===== src/rtl/fifo_ctrl_ext_status_pkg.sv =====
// ----------------------------------------------------------------------------
// fifo_pkg
// Shared constants and types for the FIFO pointer/status controller and the
// FIFO top that pairs it with the dual-port register file.
//   DEFAULT_ADDR_WIDTH          : default address width (depth = 2**width)
//   DEFAULT_ALMOST_FULL_THRESH  : default almost-full level for that width
//   DEFAULT_ALMOST_EMPTY_THRESH : default almost-empty level
//   fifo_status_t               : bundled status flags for the FIFO top
// ----------------------------------------------------------------------------
package fifo_pkg;

  localparam int DEFAULT_ADDR_WIDTH          = 4;
  localparam int DEFAULT_ALMOST_FULL_THRESH  = (2 ** DEFAULT_ADDR_WIDTH) - 2;
  localparam int DEFAULT_ALMOST_EMPTY_THRESH = 2;

  typedef struct packed {
    logic full;
    logic empty;
    logic almost_full;
    logic almost_empty;
  } fifo_status_t;

endpackage : fifo_pkg


===== src/rtl/fifo_ctrl_ext_status.sv =====
// ----------------------------------------------------------------------------
// fifo_ctrl_ext_status
// Pointer and occupancy controller for a FIFO built on a dual-port register
// file (asynchronous read, synchronous write). Turns push/pop requests into
// the register file write enable and addresses, and reports status flags
// decoded from the registered occupancy count.
//
// Ports:
//   clk_i           : clock, rising edge
//   rst_ni          : asynchronous active-low reset
//   wr_i            : push request
//   rd_i            : pop request
//   err_clr_i       : clears sticky error flags (FIFO_ERR_FLAGS_EN only)
//   write_en_o      : register file write enable (combinational)
//   write_address_o : register file write address (write pointer)
//   read_address_o  : register file read address (read pointer, head word)
//   full_o          : occupancy equals depth
//   empty_o         : occupancy is zero
//   almost_full_o   : occupancy >= ALMOST_FULL_THRESH
//   almost_empty_o  : occupancy <= ALMOST_EMPTY_THRESH
//   word_count_o    : occupancy, 0..2**ADDR_WIDTH
//   overflow_o      : sticky push-while-full flag (FIFO_ERR_FLAGS_EN only)
//   underflow_o     : sticky pop-while-empty flag (FIFO_ERR_FLAGS_EN only)
//
// Build option: define FIFO_ERR_FLAGS_EN to add the sticky error flags.
// ----------------------------------------------------------------------------
module fifo_ctrl_ext_status
  import fifo_pkg::*;
#(
  parameter int ADDR_WIDTH          = DEFAULT_ADDR_WIDTH,
  parameter int ALMOST_FULL_THRESH  = (2 ** ADDR_WIDTH) - 2,
  parameter int ALMOST_EMPTY_THRESH = DEFAULT_ALMOST_EMPTY_THRESH
) (
  input  logic                  clk_i,
  input  logic                  rst_ni,
  input  logic                  wr_i,
  input  logic                  rd_i,
`ifdef FIFO_ERR_FLAGS_EN
  input  logic                  err_clr_i,
  output logic                  overflow_o,
  output logic                  underflow_o,
`endif
  output logic                  write_en_o,
  output logic [ADDR_WIDTH-1:0] write_address_o,
  output logic [ADDR_WIDTH-1:0] read_address_o,
  output logic                  full_o,
  output logic                  empty_o,
  output logic                  almost_full_o,
  output logic                  almost_empty_o,
  output logic [ADDR_WIDTH:0]   word_count_o
);

  localparam int CW = ADDR_WIDTH + 1;
  localparam logic [CW-1:0] DEPTH_CNT = CW'(2 ** ADDR_WIDTH);
  localparam logic [CW-1:0] AF_CNT    = CW'(ALMOST_FULL_THRESH);
  localparam logic [CW-1:0] AE_CNT    = CW'(ALMOST_EMPTY_THRESH);

  // Reject threshold settings that would make the almost flags meaningless.
  if (!((ALMOST_EMPTY_THRESH >= 0) &&
        (ALMOST_EMPTY_THRESH < ALMOST_FULL_THRESH) &&
        (ALMOST_FULL_THRESH <= (2 ** ADDR_WIDTH)))) begin : g_bad_thresh
    $error("fifo_ctrl_ext_status: need 0 <= ALMOST_EMPTY_THRESH < ALMOST_FULL_THRESH <= depth");
  end

  logic [ADDR_WIDTH-1:0] wr_ptr_q, wr_ptr_d;
  logic [ADDR_WIDTH-1:0] rd_ptr_q, rd_ptr_d;
  logic [CW-1:0]         count_q, count_d;
  logic                  do_wr, do_rd;
  fifo_status_t          status;

  // Flags decode only the registered count, so they never glitch with inputs.
  always_comb begin
    status.full         = (count_q == DEPTH_CNT);
    status.empty        = (count_q == '0);
    status.almost_full  = (count_q >= AF_CNT);
    status.almost_empty = (count_q <= AE_CNT);
  end

  // A push into a full FIFO is only legal when a pop frees the head slot at
  // the same edge; a pop from an empty FIFO is never legal, so there is no
  // same-cycle fall-through of a word being written.
  always_comb begin
    do_wr = wr_i & (~status.full | rd_i);
    do_rd = rd_i & ~status.empty;
  end

  always_comb begin
    wr_ptr_d = wr_ptr_q;
    rd_ptr_d = rd_ptr_q;
    count_d  = count_q;
    if (do_wr) begin
      wr_ptr_d = wr_ptr_q + ADDR_WIDTH'(1);
    end
    if (do_rd) begin
      rd_ptr_d = rd_ptr_q + ADDR_WIDTH'(1);
    end
    case ({do_wr, do_rd})
      2'b10:   count_d = count_q + CW'(1);
      2'b01:   count_d = count_q - CW'(1);
      default: count_d = count_q;
    endcase
  end

  always_ff @(posedge clk_i or negedge rst_ni) begin
    if (!rst_ni) begin
      wr_ptr_q <= '0;
      rd_ptr_q <= '0;
      count_q  <= '0;
    end else begin
      wr_ptr_q <= wr_ptr_d;
      rd_ptr_q <= rd_ptr_d;
      count_q  <= count_d;
    end
  end

`ifdef FIFO_ERR_FLAGS_EN
  logic overflow_q, overflow_d;
  logic underflow_q, underflow_d;

  // Sticky flags; a new error in the clearing cycle wins over the clear.
  always_comb begin
    overflow_d  = (overflow_q  & ~err_clr_i) | (wr_i & status.full & ~rd_i);
    underflow_d = (underflow_q & ~err_clr_i) | (rd_i & status.empty);
  end

  always_ff @(posedge clk_i or negedge rst_ni) begin
    if (!rst_ni) begin
      overflow_q  <= 1'b0;
      underflow_q <= 1'b0;
    end else begin
      overflow_q  <= overflow_d;
      underflow_q <= underflow_d;
    end
  end

  assign overflow_o  = overflow_q;
  assign underflow_o = underflow_q;
`endif

  assign write_en_o      = do_wr;
  assign write_address_o = wr_ptr_q;
  assign read_address_o  = rd_ptr_q;
  assign full_o          = status.full;
  assign empty_o         = status.empty;
  assign almost_full_o   = status.almost_full;
  assign almost_empty_o  = status.almost_empty;
  assign word_count_o    = count_q;

endmodule : fifo_ctrl_ext_status

===== config.mk =====
export PLATFORM = asap7
export DESIGN_NAME = fifo_ctrl_ext_status
export DESIGN_NICKNAME = d
export VERILOG_FILES = /design/src/rtl/fifo_ctrl_ext_status_pkg.sv /design/src/rtl/fifo_ctrl_ext_status.sv
export SDC_FILE = /design/constraint.sdc
export NUM_CORES = 1
export LEC_CHECK = 0
export CELL_PAD_IN_SITES_DETAIL_PLACEMENT = 0
export CELL_PAD_IN_SITES_GLOBAL_PLACEMENT = 1
export CORE_MARGIN = 1
export CORE_UTILIZATION = 52
export CORNER = WC
export DETAILED_ROUTE_END_ITERATION = 10
export DONT_BUFFER_PORTS = 1
export PLACE_DENSITY_LB_ADDON = 0.1
export RECOVER_POWER = 100
export SYNTH_ARGS = -nofsm -noshare
export SYNTH_HDL_FRONTEND = slang
export SYNTH_SLANG_ARGS = --single-unit

===== constraint.sdc =====
# times in ps, capacitances in fF
create_clock -name clk_i -period 1630 [get_ports clk_i]
set_input_delay 326 -clock clk_i [delete_from_list [all_inputs] [get_ports clk_i]]
set_output_delay 326 -clock clk_i [all_outputs]
set_load 1 [all_outputs]

==> results.toml, run 1 <==
[routing]
wl_m2_um = 68
post_drt_via_cell_ratio = 5.54
drt_pre_antenna_iters = 2
routed_wl_um = 195
antenna_violating_nets_remaining = 0
vias = 704
wl_m3_um = 90
drt-initial-drc-count = 17
top_layer_used = "M5"
m4_length_um = 22
post_drt_wl_per_cell_um = 1.54
drc = 0

[clock_network]
postCtsResizedCells = 0
cts_tree = "built"
cts.root.buffer_cell = "BUFx2_ASAP7_75t_R"
tritoncts.num_buffers = 3
clock_tree.buffer_depth = 2
clkTransAtPathRegs_ps = 34
clock-sinks = 13
clk-insertion-delay-late_ps = 61
cts_htree_levels = 1
cts.hold.buffers_added = 0
cts.repair_timing.setup_buffer_count = 0

[floorplan]
initial_utilization = 0.553
die-area_um2 = 46.4
coreArea_um2 = 21.8
dieWidth_um = 6.82
ios = 22
fp.dieH_um = 6.82
num_rows = 17

[layout]
antenna_cells_inserted = 0
final_core_utilization = 0.632
layout-area-overhead-vs-synth_pct = 14.4
nets = 100
post_route_cells_drive_above_1_share = 0.237

[sta]
fin_crit_sh = 0.476
slew_violations = 0
grt_setup_unrepaired = "no"
final.min_clock_period_ps = 776
fmax_ghz = 1.29
final_hold_viol_count = 0
timing.slew.headroom = 0.685
setup-tns-final_ps = 0
post_route_skew_ps = 4.97
tightestPinTransition_ps = 101
final-setup-viol-count = 0

[worst_setup_path]
setup.worst_path.start = "rd_i"
critical_path.cell_chain = "INVx1, AO31x2, INVx1"
crit_path_end = "write_en_o"
minimum_setup_slack_among_reg_to_reg_paths_ps = 1019
number_of_cell_instances_on_the_worst_register_to_register_path = 10
slowest_delay_ps = 58
worst_ep_required_time_ps = 1304
crit_fanout = 6
timing.rr.end = "word_count_o[3]"
crit_top_cell = "INVx1_ASAP7_75t_R"
timing.rr.start = "word_count_o[2]"
cp-end-kind = "primary output"
sort_of_element_at_the_start_of_the_critical_path = "input port"
cell_with_the_largest_stage_delay_on_the_worst_path = "AO31x2_ASAP7_75t_R"
timing_worst_setup_path_type = "in2out"
cp_data_arrival_time_ps = 450

[logic_synthesis]
synthFlopType = "DFFASRHQNx1_ASAP7_75t_R"
syn-instance-count = 77
synth_area_um2 = 12.1
synth_largest_area_cell = "DFFASRHQNx1_ASAP7_75t_R"
yosysWarningCount = 1
fraction_of_registers_with_async_set_or_reset_after_synthesis = 1.00
ys_seq_elements = 13
synth_sequential_area_ratio = 0.409
yosys.area_share.simple = 0.200
avgSynthCellArea_um2 = 0.157
synth_cell_type_count = 26
synthDominantCellAreaShare = 0.409
synth_comb_area_leader = "simple AND/OR/NAND/NOR gates"
synth_compound_gate_area_share = 0.156
synth_top_cells_by_count = "INVx1_ASAP7_75t_R, DFFASRHQNx1_ASAP7_75t_R, OR3x1_ASAP7_75t_R, XNOR2x2_ASAP7_75t_R"
yosysMostFrequentCell = "INVx1_ASAP7_75t_R"
synthAdderAreaFrac = 0.0339
yosys.area_share.xor_xnor = 0.123
synth_area_leaders = "DFFASRHQNx1_ASAP7_75t_R, XNOR2x2_ASAP7_75t_R, INVx1_ASAP7_75t_R"

[place]
detailed_place_hpwl_um = 162
port_buffers = 0
place.gp.congestion = 0.490

[power]
post-layout-total-power_mw = 0.0433
power_density_nw_per_um2 = 3140
pwr-share-comb = 0.500
internal-power_mw = 0.0255
power.share.switching = 0.408
cellLeakagePower_nw = 102
worst_ir_drop_vdd_mv = 1.09
p_clk_frac = 0.098
sequential_power_share = 0.403
netSwitchingPower_mw = 0.0177

[flow_run]
max_cap_violations = 0

[worst_hold_path]
holdCritPathClass = "reg2reg"

[status]
outcome = "finished, final reports clean"

[grt]
grt_usage = 0.0602
grt_first_pass_wirelength_um = 328
grt_overflow = 0
pin_count_of_the_biggest_net_entering_global_routing = 14
first_global_vias = 699
==> cell families (layout without fill, tap and decap cells) <==
logic type | after synthesis | count (layout)
AOI/OAI and AO/OA | 11 | 11
xor gates and xnor gates | 9 | 9
adders and majority gates | 2 | 2
buffers and inverters | 19 | 23
DFF | 13 | 13
other | 1 | 13
and+or+nand+nor | 22 | 22
==> worst min-delay path by stage <==
stage                         start         endpoint  slack (ps)  cells after the start
finish              word_count_o[1]  word_count_o[1]          99                      1
global route        word_count_o[1]  word_count_o[1]         105                      1
CTS                 word_count_o[1]  word_count_o[1]         100                      1
detailed placement  word_count_o[1]  word_count_o[1]          99                      1
global placement    word_count_o[1]  word_count_o[1]          95                      1
floorplan           word_count_o[1]  word_count_o[1]          89                      1
==> worst max-delay path, delay by kind of cell <==
| kind | cells | cell delay, ps |
|---|---|---|
| AO/OA/AOI/OAI | 1 | 58 |
| buffers and inverters | 2 | 65 |
==> through the flow <==
step	instance area, um2	hold WS [ps]	setup WS [ps]	instances
4_1_cts	13.9	100	854	127
2_1_floorplan	12.6	89.1	864	89
5_1_grt	13.8	105	847	127
3_5_place_dp	13.6	99.5	854	123
6_report	13.8	99.4	854	127
3_3_place_gp	13.6	95.2	855	123
==> registers in the layout, summed over array words and instances (netlist names) <==
| name | flops |
|---|---|
| read_address_o | 4 |
| word_count_o | 5 |
| write_address_o | 4 |
==> final cells by class <==
cell class	count	area, um2
Tie cell	13	0.569
Sequential cell	13	4.93
Tap cell	34	0.991
Fill cell	121	8.02
Inverter	19	0.904
Clock buffer	4	0.292
Multi-Input combinational cell	44	6.11
==> cells in the final DEF, fill, tap and decap left out, types with 2 or more instances in the layout <==
cell type	Yosys	final
DFFASRHQNx1_ASAP7_75t_R	13	13
AND2x2_ASAP7_75t_R	3	3
XNOR2x1_ASAP7_75t_R	3	3
AOI211x1_ASAP7_75t_R	2	2
INVx1_ASAP7_75t_R	18	18
TIEHIx1_ASAP7_75t_R	1	13
AO31x2_ASAP7_75t_R	2	2
OR4x1_ASAP7_75t_R	2	2
OR3x1_ASAP7_75t_R	6	6
XNOR2x2_ASAP7_75t_R	6	6
OAI22x1_ASAP7_75t_R	2	2
NAND2x1_ASAP7_75t_R	3	4
FAx1_ASAP7_75t_R	2	2
BUFx2_ASAP7_75t_R	0	4
==> layer usage <==
metal	global-route usage	up-vias
M7	0	-
M6	0	0
M5	0.0351	0
M4	0.0210	18
M3	0.110	42
M2	0.133	385
M1	-	259
==> power groups by stage <==
stage	Sequential (mW)	Combinational, mW	Clock [mW]
after floorplan	0.0171	0.0202	0
after global placement	0.0177	0.0218	0
after detailed placement	0.0178	0.0221	0
after CTS	0.0176	0.0222	0.00429
after global routing	0.0178	0.0230	0.00457
final	0.0175	0.0216	0.00423
No activity file was read; power rests on OpenSTA's default activity.
==> run 2: changes to the inputs <==
- CORE_UTILIZATION: 52 -> 44
- clock period: 1630 -> 640 ps (I/O delays scaled with it)
==> run 2 against run 1 <==
Net effect:
- clock skew grew 1.3 ps
- routed wire length shrank 1.0%
- hold slack lost 76 ps
- die area grew 13%
- cell count grew 4.7%
- power grew to 2.7 times the previous value
- critical endpoint is now word_count_o[3]
==> results.toml, run 2 (synthesis gave the netlist of run 1 again) <==
[status]
outcome = "finished, final reports clean"

[clock_network]
tritoncts.num_buffers = 3
cts_htree_levels = 1
clk-insertion-delay-late_ps = 62
cts.repair_timing.setup_buffer_count = 0
cts_tree = "built"
clock-sinks = 13
clkTransAtPathRegs_ps = 41
clock_tree.buffer_depth = 2
postCtsResizedCells = 0
cts.hold.buffers_added = 0
cts.root.buffer_cell = "BUFx2_ASAP7_75t_R"

[sta]
post-route-worst-setup-slack_ps = 55.0
setup-tns-final_ps = 0
fmax_ghz = 1.71
final-setup-viol-count = 0
grt_setup_unrepaired = "no"
final_hold_viol_count = 0
hold_slack_ps = 23.0
tightestPinTransition_ps = 99.6
final.min_clock_period_ps = 585
post_route_skew_ps = 6.32
timing.slew.headroom = 0.689
slew_violations = 0
fin_crit_sh = 0.914

[place]
place.gp.congestion = 0.489
dpl.cell_count = 129
port_buffers = 0
dp_worst_setup_slack_ps = 72.9
dpl-instance-area_um2 = 13.8
detailed_place_hpwl_um = 161

[power]
internal-power_mw = 0.0700
power.share.switching = 0.392
p_clk_frac = 0.131
sequential_power_share = 0.364
netSwitchingPower_mw = 0.0453
worst_ir_drop_vdd_mv = 3.34
pwr-share-comb = 0.505
post-layout-total-power_mw = 0.115
cellLeakagePower_nw = 107
power_density_nw_per_um2 = 8140

[routing]
drt-initial-drc-count = 4
post_drt_via_cell_ratio = 5.29
drc = 0
antenna_violating_nets_remaining = 0
vias = 703
post_drt_wl_per_cell_um = 1.45
routed_wl_um = 193
wl_m2_um = 73
wl_m3_um = 88
m4_length_um = 18
drt_pre_antenna_iters = 2

[floorplan]
die-area_um2 = 52.3
initial_utilization = 0.453
fp.dieH_um = 7.23
ios = 22
coreArea_um2 = 26.6
num_rows = 19
dieWidth_um = 7.23

[worst_setup_path]
crit_fanout = 6
critical_path.cell_chain = "AND4x1, NAND2x1, INVx6, NOR3x2, FAx1, INVx1, FAx1, OA31x2, AO31x2, XNOR2x1"
slowest_delay_ps = 109
timing_worst_setup_path_type = "reg2reg"
cp_data_arrival_time_ps = 620
sort_of_element_at_the_start_of_the_critical_path = "register"
crit_top_cell = "FAx1_ASAP7_75t_R"
cp-end-kind = "register"
cell_with_the_largest_stage_delay_on_the_worst_path = "DFFASRHQNx1_ASAP7_75t_R"
worst_ep_required_time_ps = 675

[layout]
largest_reg_flops = 5
fin_area_um2 = 14.2
post_route_cells_drive_above_1_share = 0.253
layout-area-overhead-vs-synth_pct = 17.7
final_cell_count_no_fill = 133
mostFrequentLayoutCell = "INVx1_ASAP7_75t_R"
antenna_cells_inserted = 0
final_core_utilization = 0.533
mostFrequentLayoutCells = "INVx1_ASAP7_75t_R, DFFASRHQNx1_ASAP7_75t_R, TIEHIx1_ASAP7_75t_R"
nets = 102

[grt]
grt_first_pass_wirelength_um = 332
pin_count_of_the_biggest_net_entering_global_routing = 14
grt_overflow = 0
grt_usage = 0.0521
first_global_vias = 724

[worst_hold_path]
holdCritPathClass = "in2async"

[flow_run]
max_cap_violations = 0
run 2: worst max-delay path, delay by kind of cell, from the launching register on:
family	cells	cell delay (ps)
compound gates	2	93
simple gates	3	155
fa+ha+maj	2	101
buf+inv	2	67
xor+xnor	1	32
flops	1	109
run 2: per-layer routing:
| layer | share of wire | global-route usage | up-vias |
|---|---|---|---|
| M5 | 0.067 | 0.0274 | 0 |
| M1 | - | - | 264 |
| M2 | 0.38 | 0.108 | 383 |
| M4 | 0.093 | 0.0268 | 16 |
| M3 | 0.46 | 0.0968 | 40 |
| M6 | 0 | 0 | 0 |
| M7 | 0 | 0 | - |
run 2: cell type report:
| cell class | count | area [um2] |
|---|---|---|
| fillers | 163 | 12.4 |
| well taps | 38 | 1.11 |
| clock buffers | 4 | 0.423 |
| multi-input cells | 44 | 6.11 |
| inverters | 19 | 0.904 |
| flip-flops and latches | 13 | 4.93 |
| repair buffers | 2 | 0.146 |
| tie cells | 13 | 0.569 |
run 2: power groups by stage:
stage	Combinational, mW	Clock (mW)	Sequential [mW]
2_1_floorplan	0.0514	0	0.0436
3_3_place_gp	0.0593	0	0.0431
3_5_place_dp	0.0598	0	0.0430
4_1_cts	0.0598	0.0153	0.0424
5_1_grt	0.0619	0.0160	0.0429
6_report	0.0583	0.0151	0.0421
run 2: final timing paths:
path,startpoint,end,slack (ps),cells past startpoint
max in group asynchronous,rst_ni,word_count_o[1],591,0
setup reg to reg,word_count_o[1],word_count_o[3],55,10
setup / recovery,word_count_o[1],word_count_o[3],55,10
hold / removal,rst_ni,read_address_o[1],23,0
hold reg to reg,word_count_o[1],word_count_o[1],93,1
min in group clk_i,rd_i,word_count_o[2],93,3
